[src/rtl/stage5_mt1_msg_builder.sv]
// MT1 message builder: packs {MT1, payload} into one word and streams it MSB byte first.
// Requests the far-end extractor would read as "no message" are dropped with a one-cycle pulse.
module stage5_mt1_msg_builder #(
    parameter int              MSG_BITS    = 128,
    parameter int              MT1_BITS    = 8,
    parameter logic [MT1_BITS-1:0] DEFAULT_MT1 = 8'hFF,
    parameter int              LEN_W       = 5
) (
    input  logic                         i_clk,
    input  logic                         i_rst,
    input  logic                         i_fld_valid,
    output logic                         o_fld_ready,
    input  logic [MT1_BITS-1:0]          i_fld_mt1,
    input  logic [MSG_BITS-MT1_BITS-1:0] i_fld_payload,
    input  logic [LEN_W-1:0]             i_fld_len,
    output logic                         o_tx_valid,
    input  logic                         i_tx_ready,
    output logic [7:0]                   o_tx_data,
    output logic                         o_tx_sof,
    output logic                         o_tx_eof,
    output logic                         o_drop_err,
    output logic [15:0]                  o_msg_cnt
);
    localparam logic [LEN_W-1:0] NBYTES = LEN_W'(MSG_BITS / 8);
    localparam logic [LEN_W-1:0] ONE    = LEN_W'(1);

    typedef enum logic {IDLE, SEND} state_t;

    state_t                r_state;
    state_t                w_state_nxt;
    logic [MSG_BITS-1:0]   r_sh;
    logic [LEN_W-1:0]      r_rem;
    logic                  r_first;
    logic                  r_drop;
    logic [15:0]           r_msg_cnt;
    logic                  w_legal;
    logic                  w_accept;
    logic                  w_reject;
    logic                  w_hs;
    logic                  w_last;

    assign w_legal = (i_fld_len >= ONE) && (i_fld_len <= NBYTES) && (i_fld_mt1 != DEFAULT_MT1);
    assign w_last  = (r_rem == ONE);

    always_ff @(posedge i_clk or posedge i_rst) begin
        if (i_rst) r_state <= IDLE;
        else       r_state <= w_state_nxt;
    end

    always_comb begin
        w_state_nxt = r_state;
        w_accept    = 1'b0;
        w_reject    = 1'b0;
        w_hs        = 1'b0;
        o_fld_ready = 1'b0;
        o_tx_valid  = 1'b0;
        o_tx_data   = 8'h00;
        o_tx_sof    = 1'b0;
        o_tx_eof    = 1'b0;
        case (r_state)
            IDLE: begin
                o_fld_ready = 1'b1;
                w_accept    = i_fld_valid && w_legal;
                w_reject    = i_fld_valid && !w_legal;
                if (w_accept) w_state_nxt = SEND;
            end
            SEND: begin
                // Data is gated to zero outside SEND so stale shifted bits never appear.
                o_tx_valid = 1'b1;
                o_tx_data  = r_sh[MSG_BITS-1 -: 8];
                o_tx_sof   = r_first;
                o_tx_eof   = w_last;
                w_hs       = i_tx_ready;
                if (w_hs && w_last) w_state_nxt = IDLE;
            end
            default: w_state_nxt = IDLE;
        endcase
    end

    always_ff @(posedge i_clk or posedge i_rst) begin
        if (i_rst) begin
            r_sh      <= '0;
            r_rem     <= '0;
            r_first   <= 1'b0;
            r_drop    <= 1'b0;
            r_msg_cnt <= 16'h0000;
        end else begin
            r_drop <= w_reject;
            if (w_accept) begin
                r_sh    <= {i_fld_mt1, i_fld_payload};
                r_rem   <= i_fld_len;
                r_first <= 1'b1;
            end else if (w_hs) begin
                r_sh    <= r_sh << 8;
                r_rem   <= r_rem - ONE;
                r_first <= 1'b0;
                if (w_last) r_msg_cnt <= r_msg_cnt + 16'd1;
            end
        end
    end

    assign o_drop_err = r_drop;
    assign o_msg_cnt  = r_msg_cnt;
endmodule

[config.mk]
export PLATFORM = ihp-sg13g2
export DESIGN_NAME = stage5_mt1_msg_builder
export DESIGN_NICKNAME = d
export VERILOG_FILES = /design/src/rtl/stage5_mt1_msg_builder.sv
export SDC_FILE = /design/constraint.sdc
export NUM_CORES = 1
export LEC_CHECK = 0
export ABC_AREA = 1
export BUFFER_PORTS_ARGS = -buffer_cell sg13g2_buf_2
export CAP_MARGIN = 15
export CELL_PAD_IN_SITES_DETAIL_PLACEMENT = 1
export CELL_PAD_IN_SITES_GLOBAL_PLACEMENT = 2
export CORE_AREA = 18 18 199 202
export DETAILED_ROUTE_END_ITERATION = 6
export DIE_AREA = 0 0 217 220
export GPL_ROUTABILITY_DRIVEN = 0
export PLACE_DENSITY = 0.9
export SLEW_MARGIN = 20
export SYNTH_ARGS = -nofsm -noshare
export SYNTH_HDL_FRONTEND = slang
export SYNTH_SLANG_ARGS = --single-unit
[constraint.sdc]
create_clock -name i_clk -period 6.9 [get_ports i_clk]
set_clock_uncertainty 0.15 [all_clocks]
set_input_delay 1.035 -clock i_clk [delete_from_list [all_inputs] [get_ports i_clk]]
set_output_delay 1.035 -clock i_clk [all_outputs]
set_load 0.1 [all_outputs]
### Word level (Yosys, flattened, before mapping)

Index checks and enable logic that the tools add are counted.

| operators by class | value |
|---|---|
| add/subtract/negate cells | 2 |
| order comparisons | 2 |
| eq/ne operators | 2 |
| muxes and demuxes | 17 |
| bitwise logic cells | 2 |
| reductions and logical operators | 8 |

Operators by type and width:

| operator | number |
|---|---|
| $mux 128 | 2 |
| $add 16x1->16 const B | 1 |
| $mux 1 | 11 |
| $mux 5 | 2 |
| $mux 8 | 1 |
| $ne 8x8->1 const B | 1 |
| $eq 5x1->1 const B | 1 |
| $ge 5x1->1 const B | 1 |
| $le 5x5->1 const B | 1 |
| $logic_and 1x1->1 | 5 |
| $sub 5x1->5 const B | 1 |
| $reduce_and 3->1 | 1 |
| $not 1->1 | 2 |
| $pmux 1 s2 | 1 |
| $reduce_bool 2->1 | 1 |
| $logic_not 1->1 | 1 |

| word-level totals | value |
|---|---|
| register bits after elaboration | 152 |
| input port bits | 137 |
| output and inout port bits | 29 |
| logic and storage cells | 39 |

### Depth between registers and ports, before layout

Gate-level depths: netlist (run 1).

| logic depth | value |
|---|---|
| depth in word-level cells | 7 |
| mapped depth | 12 |
| mapped depth without buffers | 10 |

### Least setup slack after synthesis (run 1)

Ideal clock, no wire load.

| timing path | value |
|---|---|
| path type | register to output |
| from | register r_state |
| to | output port o_tx_eof |
| arrival | 1.109 ns |
| data required time | 5.715 ns |
| path slack | 4.606 ns |
| cell stages (with the launch flop) | 5 |
| path buffers | 0 |
| cells stage by stage | dfrbpq_1 > nand2_1 > nor2_1 > nand3_1 > inv_1 |

| between the ends | value |
|---|---|
| cells in the longest elaborated chain, start to end | 1 |

RTL lines:

| element | line | text |
|---|---|---|
| start, declared | 29 | `state_t r_state;` |
| start signal, assigned | 47 | `else r_state <= w_state_nxt;` |
| $mux 1 | 60 | `case (r_state)` |
| end, declared | 20 | `output logic o_tx_eof,` |

Every way passes these cells.

### Final worst setup path (run 1)

| timing path | value |
|---|---|
| from | input port i_fld_len[2] |
| to | register r_sh[78] |

| between the ends | value |
|---|---|
| cells in the longest elaborated chain, start to end | 6 |
| elaborated cells between the ends (all ways) | 8 |
| classes of those cells | order compare (2); mux (2); reduce/logical (4) |

RTL lines:

| element | line | text |
|---|---|---|
| start, declared | 15 | `input logic [LEN_W-1:0] i_fld_len,` |
| $ge 5x1->1 or $le 5x5->1 (tied branches) | 42 | `assign w_legal = (i_fld_len >= ONE) && (i_fld_len <= NBYTES) && (i_fld_mt1 != DEFAULT_MT1);` |
| $logic_and 1x1->1 (*) (2 in a row) | 42 |  |
| $logic_and 1x1->1 (*) | 63 | `w_accept = i_fld_valid && w_legal;` |
| $mux 1 (*) | 60 |  |
| $mux 128 or $reduce_bool 2->1 (tied branches) | -- |  |
| end signal, assigned | 90 | `r_sh <= {i_fld_mt1, i_fld_payload};` |
| end signal, assigned | 94 | `r_sh <= r_sh << 8;` |
| end, declared | 31 | `logic [MSG_BITS-1:0] r_sh;` |

Every way passes the cells marked *; elsewhere a longest branch is shown, timed or not.
A chain may end at the register's enable or synchronous reset.

==> metrics, run 1 <==
Worst-Skew Late Latency 0.37 ns; die area 0.0477 mm²; Reg area 0.00745 mm²; clock-pin slew on the worst setup and hold paths 0.03 ns; DRT Pass-1 Iters 4; pin count of the biggest net entering global routing 17; outcome finished with violations; Core Area 0.0327 mm²; XOR/XNOR share of the synthesized area 0.0202; Setup-failing EPs final 0; share of layout cells above drive strength 1 0.228; Slew @ Worst Pin 0.315 ns; CTS Buffer Depth 3; DRT Metal2 WL 15,300 µm; vias in the first global route 6,395; P_sw 0.909 mW; DR DRC count 0; antenna violation net count after detailed routing 0; CP max FO 8; post_cts resized 0; pre-CTS setup slack 3.34 ns; RSZ-0062 raised after global routing false; CTS buffer count 49; H-tree depth 5; Vias 5,730; CP arrival 3.29 ns; Final Hold Viols 0; Worst Setup Start Kind input port; Reg power frac 0.513; Area Growth Syn to Fin 26.6%; Final Power 3.48 mW; overall die width 217 µm; Final WS setup 3.69 ns; share of total power in combinational logic 0.201; total grt overflow 0; Worst path max stage delay 0.27 ns; CTS tree built; most frequent cells in the layout inv_1 (167), buf_2 (165), o21ai_1 (155), dfrbpq_1 (152), a22oi_1 (113); Mapped Nets 850; FILL cells 2,229; Metal4 usage in global routing 0; area occupied by multi-input gates 0.00349 mm²; number of vias per cell 5.89; port bufs 165; Cell Pwr Density 225 mW/mm²; Clk pwr share 0.286; crit path time final 3.21 ns; Die H 220 µm; post-DP HPWL 22,200 µm; Global Route Usage Sum 0.0801; Rows 48; fmax 312 MHz; max-slew violations 0; postcts setup bufs 0; GRT Metal3 Usage 0.127; complex-gate fraction of the synthesized area 0.219; most frequent CP cell buf_1; Hold WC Path Type reg2reg; Routed Wire Length 28,500 µm; max-cap check violation count 0; initial DRC count 258; failing checks max-fanout violations; Cell Area, Synth 0.0122 mm²; average wire per standard cell 29.3 µm; Net count, final 1,104; commonest non-fill, non-tap cell in the layout inv_1; Routed Metal3 length 12,800 µm; largest family of logic cells by synthesized area compound AO/OA/AOI/OAI gates; crit path max-delay cell type nand3_1; cell count after synthesis 713; crit-path cells buf_2, nor3_1, nand2_1, xnor2_1, nand2_1, inv_1, nand3_1, inv_2, buf_1, buf_1, buf_1, buf_1, buf_1, buf_1, buf_1, a22oi_1, o21ai_1; Root Buffer buf_8; first-pass GRT wire length 44,400 µm; fin crit share 0.465; Max rail drop VDD 0.00500 V; sw frac 0.261; Pint 2.57 mW; Metal2 Usage GRT 0.202; grt peak-use layer Metal2; antenna cells 0; slew margin rel. 0.875; Syn. warnings 1; Syn Area/Cell 17.1 µm²; Routed Metal4 length 380 µm; antenna violations before repair 0; initial core utilization 0.373; leakage power 1090 nW; Well Taps 0; synthesized flop and latch total 152; pins over their fanout limit 1; Worst Path Required 6.98 ns; I/O pin count 166; critical path endpoint category register; simple-gate share of the synthesized area 0.0467; CP Class in2reg; Seq/Total Area, Yosys 0.610; CTS Sinks 152; Synth cell types 23; proportion of synthesized area in mux cells 0; Setup TNS 0 ns; final hold slack 0.142 ns; post-cts hold buffer count 0
[through the flow]
step	area, µm²	cells	util
floorplan	12200	713	-
global placement	13900	916	0.425
detailed placement	13900	916	0.425
CTS	15500	973	0.472
global route	15500	973	0.472
finish	15500	973	0.472
[synthesized netlist by cell type]
| cell | number | area (µm²) |
|---|---|---|
| buf_4 | 7 | 102 |
| nor3_1 | 3 | 27.2 |
| nor2_1 | 8 | 58.1 |
| xnor2_1 | 13 | 189 |
| nand2_1 | 31 | 225 |
| inv_2 | 1 | 7.26 |
| nand4_1 | 3 | 32.7 |
| nand3_1 | 10 | 90.7 |
| a21oi_1 | 4 | 36.3 |
| nand2b_1 | 1 | 9.07 |
| buf_1 | 25 | 181 |
| nor3_2 | 2 | 32.7 |
| a22oi_1 | 113 | 1230 |
| or2_1 | 1 | 9.07 |
| dfrbpq_1 | 152 | 7450 |
| xor2_1 | 4 | 58.1 |
| nor2b_1 | 2 | 18.1 |
| nor2_2 | 3 | 32.7 |
| o21ai_1 | 155 | 1410 |
| inv_1 | 159 | 865 |
| and3_1 | 1 | 12.7 |
| buf_2 | 13 | 118 |
| nand2_2 | 2 | 21.8 |
[worst max-delay path: cells and delay by family]
kind | cells | cell delay (ns)
xor+xnor | 1 | 0.08
buf+inv | 10 | 1.50
simple gates | 4 | 0.53
compound gates | 2 | 0.14
[state kept, by name (all words and copies together) (netlist names)]
signal      count
r_state         1
o_msg_cnt      16
r_first         1
r_rem           5
o_drop_err      1
r_sh          128
[metal layers]
layer   share of wire  up-vias
Metal1              -     3035
Metal2           0.54     2642
Metal3           0.45       53
Metal4          0.013        0
Metal5              0        -
[power by group through the flow]
stage / logic (mW) / registers (mW) / clock network, mW
floorplan: 0.470 / 1.82 / 0
detailed placement: 0.701 / 1.80 / 0
global placement: 0.684 / 1.79 / 0
global route: 0.781 / 1.82 / 1.05
finish: 0.701 / 1.79 / 0.995
CTS: 0.707 / 1.79 / 1.00
[path summary, 6_finish.rpt]
path / start / end / slack [ns] / cells past startpoint
setup / recovery: i_fld_len[2] / r_sh[78] / 3.69 / 17
hold / removal: o_msg_cnt[10] / o_msg_cnt[10] / 0.14 / 1
min in group asynchronous: i_rst / o_msg_cnt[1] / 0.90 / 2
max in group asynchronous: i_rst / r_sh[74] / 4.45 / 7
hold reg to reg: o_msg_cnt[10] / o_msg_cnt[10] / 0.14 / 1
setup reg to reg: r_state / r_sh[78] / 4.47 / 12
[cells by family after synthesis]
kind of cell              after synthesis
buffers and inverters                 205
DFF                                   152
AOI/OAI and AO/OA                     272
xor gates and xnor gates               17
and+or+nand+nor                        67
[layout make-up]
class                           instances  area share
Inverter                              160      0.0565
Timing Repair Buffer                  248       0.136
Sequential cell                       152       0.482
Multi-Input combinational cell        356       0.226
Clock inverter                          8     0.00282
Clock buffer                           49      0.0973
Note: power is estimated with default switching activity, not from simulation.
==> inputs of run 2 (changes only) <==
CORE_AREA = 18 18 215 218   (was 18 18 199 202)
DIE_AREA = 0 0 233 236   (was 0 0 217 220)
PLACE_DENSITY = 0.81   (was 0.9)
clock period = 2.6 ns   (was 6.9 ns; I/O delays follow)
==> run 2 against run 1 <==
Net effect: the run still ends with max-fanout violations unresolved; register-to-register slack worse by 3.6 ns; die area increased by 15%; total power grew to 2.7 times the previous value; sequential power grew to 2.7 times the previous value; core utilization is 6.6 points lower; cell area up 1.3%; wire length up 3.9%; non-clock buffer count is 21 higher; sequential share of layout area decreased by 0.63 points.
==> metrics, run 2 (synthesis gave the netlist of run 1 again) <==
H-tree depth 5; post-DP HPWL 23,300 µm; overall die width 233 µm; Max rail drop VDD 0.00807 V; most frequent cells in the layout buf_2 (174), inv_1 (166), o21ai_1 (155), dfrbpq_1 (152), a22oi_1 (113); Die H 236 µm; crit path time final 1.73 ns; antenna violation net count after detailed routing 0; Worst Setup Start Kind register; max-slew violations 0; Well Taps 0; pre-CTS setup slack 0.482 ns; failing checks max-fanout violations; non-filler cells, final 994; pin count of the biggest net entering global routing 17; CTS tree built; RSZ-0062 raised after global routing false; die area 0.0550 mm²; leakage power 1440 nW; initial DRC count 206; FF-to-FF Start r_state; Hold Path Sink r_sh[2]; initial core utilization 0.316; WHS Path Cells 3; Global Route Usage Sum 0.0718; area occupied by multi-input gates 0.00349 mm²; DRT Pass-1 Iters 4; total grt overflow 0; Routed Wire Length 29,600 µm; Worst-Skew Late Latency 0.38 ns; Routed Metal4 length 51 µm; pins over their fanout limit 1; fin crit share 0.664; DRT Metal2 WL 15,800 µm; Routed Metal3 length 13,800 µm; CTS Buffer Depth 3; FILL cells 2,698; hold wc startpoint i_fld_payload[2]; Worst Path Required 2.69 ns; CP arrival 1.81 ns; GRT Metal3 Usage 0.118; R2R cell count 7; grt peak-use layer Metal2; CP Class reg2reg; Area Growth Syn to Fin 28.3%; CTS buffer count 49; I/O pin count 166; Metal2 Usage GRT 0.175; outcome finished with violations; Slew @ Worst Pin 0.284 ns; critical path endpoint category register; share of layout cells above drive strength 1 0.235; first-pass GRT wire length 45,100 µm; Biggest register r_sh; max reg flops 128; Final Hold Viols 0; Rows 52; average wire per standard cell 29.8 µm; Final WS setup 0.874 ns; Root Buffer buf_8; vias in the first global route 6,542; slew margin rel. 0.887; post_cts resized 0; Post-Place Cells 937; Setup TNS 0 ns; Cell Pwr Density 594 mW/mm²; post-cts hold buffer count 0; Metal4 usage in global routing 0; Vias 5,755; DR DRC count 0; cell family with most CP delay buffers and inverters; Finished Cell Area 0.0157 mm²; Reg area 0.00745 mm²; Bufs and invs on worst path 4; postcts setup bufs 0; port bufs 165; Core Area 0.0386 mm²; crit-path cells nand2_1, inv_1, buf_2, buf_2, buf_1, a22oi_1, o21ai_1; number of vias per cell 5.79; max-cap check violation count 0; Reg2Reg Capture Point r_sh[54]; Setup-failing EPs final 0; fmax 579 MHz; commonest non-fill, non-tap cell in the layout buf_2; antenna violations before repair 0; area post-placement 0.0141 mm²; Net count, final 1,125; CTS Sinks 152; antenna cells 0; setup slack, reg-to-reg 0.87 ns; Hold WC Path Type in2reg; clock-pin slew on the worst setup and hold paths 0.03 ns; crit path max-delay cell type inv_1; Worst path max stage delay 0.31 ns; most frequent CP cell buf_2; CP max FO 8
-- run 2: cell count changes in the layout (fill, tap and decap cells not counted) --
cell and delta:
buf_1 +10, buf_2 +9, buf_8 +2, inv_1 -1
inv_2 +1
-- run 2: how the worst max path moves through the flow --
stage,start,endpoint,depth (start not counted)
after CTS,r_state,r_sh[51],7
after detailed placement,i_fld_len[3],r_sh[75],12
after floorplan,i_rst,o_drop_err,1
after global routing,r_state,r_sh[54],7
final,r_state,r_sh[54],7
after global placement,i_fld_len[3],r_sh[100],12
-- run 2: metrics by stage --
step           hold slack [ns]  power [mW]  utilization
2_1_floorplan            0.125        6.05            -
6_report                0.0428        9.29        0.406
4_1_cts                 0.0202        9.36        0.406
3_3_place_gp             0.130        6.62        0.366
3_5_place_dp             0.141        6.68        0.366
5_1_grt                 0.0150        9.73        0.406
-- run 2: worst register-to-register path: stages, from the launching register on --
cell	delay, ns
dfrbpq_1	0.24
nand2_1	0.24
inv_1	0.31
buf_2	0.20
buf_2	0.14
buf_1	0.15
a22oi_1	0.10
o21ai_1	0.05
-- run 2: per-layer routing --
metal / vias up / share of wire
Metal5: - / 0
Metal4: 0 / 0.0017
Metal3: 22 / 0.47
Metal2: 2654 / 0.53
Metal1: 3079 / -
-- run 2: power by group --
group / switching (mW) / internal [mW]
registers: 0.325 / 4.42
logic: 1.29 / 0.608
clock network: 0.814 / 1.83
-- run 2: final cells by class --
cell class,instances,area share
Clock buffer,49,0.0961
Sequential cell,152,0.476
Clock inverter,8,0.00278
Inverter,160,0.0559
Timing Repair Buffer,269,0.147
Multi-Input combinational cell,356,0.223
==> inputs of run 3 (changes only) <==
CORE_AREA = 18 18 206 209   (was 18 18 215 218)
DIE_AREA = 0 0 224 227   (was 0 0 233 236)
PLACE_DENSITY = 0.84   (was 0.81)
clock period = 1.8 ns   (was 2.6 ns; I/O delays follow)
==> run 3 against run 2 <==
Net effect: the run still ends with max-fanout violations unresolved; first-iteration DRC count is 73% higher; cell count is 14% higher; total power is 50% higher; combinational power is 69% higher; critical path type is now in2reg; largest cell class unchanged.
==> metrics, run 3 (synthesis gave the netlist of run 1 again) <==
outcome finished with violations; failing checks max-fanout violations; number of vias per cell 5.79; Global Route Usage Sum 0.0915; fmax 594 MHz; overall die width 224 µm; most frequent CP cell buf_8; Hold Path Sink r_rem[3]; WHS Path Cells 3; crit-path cells dlygate4sd3_1, buf_2, nand4_1, or2_1, nand2_1, inv_1, nand3_1, inv_2, buf_8, buf_8, buf_4, a22oi_1, o21ai_1; hold wc startpoint i_fld_len[3]; fin crit share 0.935; crit path time final 1.68 ns; pre-CTS setup slack -0.0301 ns; FF-to-FF Start o_msg_cnt[1]; Reg2Reg Capture Point o_msg_cnt[15]; DRT Pass-1 Iters 4; Core Area 0.0355 mm²; average wire per standard cell 31.0 µm; Post-Place Cells 938; max-slew violations 0; Net count, final 1,261; Root Buffer buf_8; Routed Metal4 length 578 µm; die area 0.0508 mm²; R2R cell count 9; CTS buffer count 49; pins over their fanout limit 1; Rows 50; Biggest register r_sh; max reg flops 128; Cell Pwr Density 769 mW/mm²; Area Growth Syn to Fin 48.6%; CTS tree built; antenna violations before repair 0; Setup-failing EPs final 0; Worst Path Required 1.88 ns; pin count of the biggest net entering global routing 17; CP arrival 1.76 ns; post-DP HPWL 23,100 µm; DR DRC count 0; vias in the first global route 7,114; CTS Sinks 152; commonest non-fill, non-tap cell in the layout buf_2; DRT Metal2 WL 20,400 µm; I/O pin count 166; antenna cells 0; initial DRC count 357; crit path max-delay cell type dlygate4sd3_1; setup slack, reg-to-reg 0.22 ns; initial core utilization 0.344; total grt overflow 0; CP max FO 7; share of layout cells above drive strength 1 0.239; CP Class in2reg; critical path endpoint category register; Vias 6,542; CTS Buffer Depth 3; Well Taps 0; Final Hold Viols 0; Routed Metal3 length 14,000 µm; slew margin rel. 0.900; Die H 227 µm; Worst-Skew Late Latency 0.37 ns; Worst path max stage delay 0.35 ns; clock-pin slew on the worst setup and hold paths 0.03 ns; Hold WC Path Type in2reg; Final WS setup 0.116 ns; RSZ-0062 raised after global routing false; Routed Wire Length 35,000 µm; leakage power 1130 nW; non-filler cells, final 1,130; Slew @ Worst Pin 0.252 ns; port bufs 165; most frequent cells in the layout buf_2 (182), inv_1 (164), o21ai_1 (155), dfrbpq_1 (152), dlygate4sd3_1 (131); final hold slack 0.0401 ns; max-cap check violation count 0; antenna violation net count after detailed routing 0; H-tree depth 5; Worst Setup Start Kind input port; Max rail drop VDD 0.00886 V; Setup TNS 0 ns; first-pass GRT wire length 52,900 µm
run 3: changes by cell type in the layout (fill, tap and decap cells not counted):
| cell | before | now |
|---|---|---|
| buf_2 | 174 | 182 |
| buf_4 | 0 | 13 |
| nand2_2 | 2 | 4 |
| buf_8 | 35 | 46 |
| inv_4 | 0 | 1 |
| buf_1 | 93 | 66 |
| inv_1 | 166 | 164 |
| nand2_1 | 31 | 29 |
| dlygate4sd3_1 | 0 | 131 |
| inv_2 | 2 | 3 |
run 3: cell type report:
class	instances	area, µm²
Timing Repair Buffer	405	4760
Fill cell	2328	17300
Clock buffer	49	1500
Sequential cell	152	7450
Clock inverter	8	43.5
Multi-Input combinational cell	356	3500
Inverter	160	882
run 3: where the power goes:
| group | switching [mW] | internal, mW |
|---|---|---|
| combinational | 2.02 | 1.19 |
| clock | 1.22 | 2.65 |
| sequential | 0.491 | 6.39 |
run 3: how the worst max path moves through the flow:
stage	start	end	slack, ns	cells after the start
floorplan	o_msg_cnt[1]	o_msg_cnt[15]	0.07	9
global placement	i_fld_len[2]	r_sh[13]	0.02	12
detailed placement	i_fld_len[2]	r_sh[1]	-0.03	12
CTS	i_fld_mt1[4]	r_sh[7]	0.03	12
global route	i_fld_mt1[3]	r_sh[62]	0.009	13
finish	i_fld_mt1[5]	r_sh[44]	0.12	13
run 3: worst max-delay path: cells and delay by family:
family                 cells  cell delay [ns]
buffers and inverters      7             0.81
AOI/OAI and AO/OA          2             0.21
and+or+nand+nor            4             0.46
run 3: timing repair:
| item | 4_1_cts | 5_1_grt |
|---|---|---|
| resized for setup | 0 | 9 |
| endpoints found under the setup margin | 0 | 101 |
| hold buffers | 131 | 0 |
| endpoints found under the hold margin | 132 | 0 |
| setup buffers | 0 | 6 |
run 3: metal layers:
layer,global-route usage,vias up,share of wire
Metal5,0,-,0
Metal4,0.00174,0,0.017
Metal3,0.133,106,0.40
Metal2,0.245,3088,0.58
Metal1,-,3348,-
run 3: through the flow:
stage          power [mW]  area [µm²]  utilization
3_3_place_gp         9.71       14400        0.406
6_report             14.0       18100        0.511
4_1_cts              13.9       18100        0.510
2_1_floorplan        8.73       12200            -
3_5_place_dp         9.82       14400        0.406
5_1_grt              14.6       18100        0.511
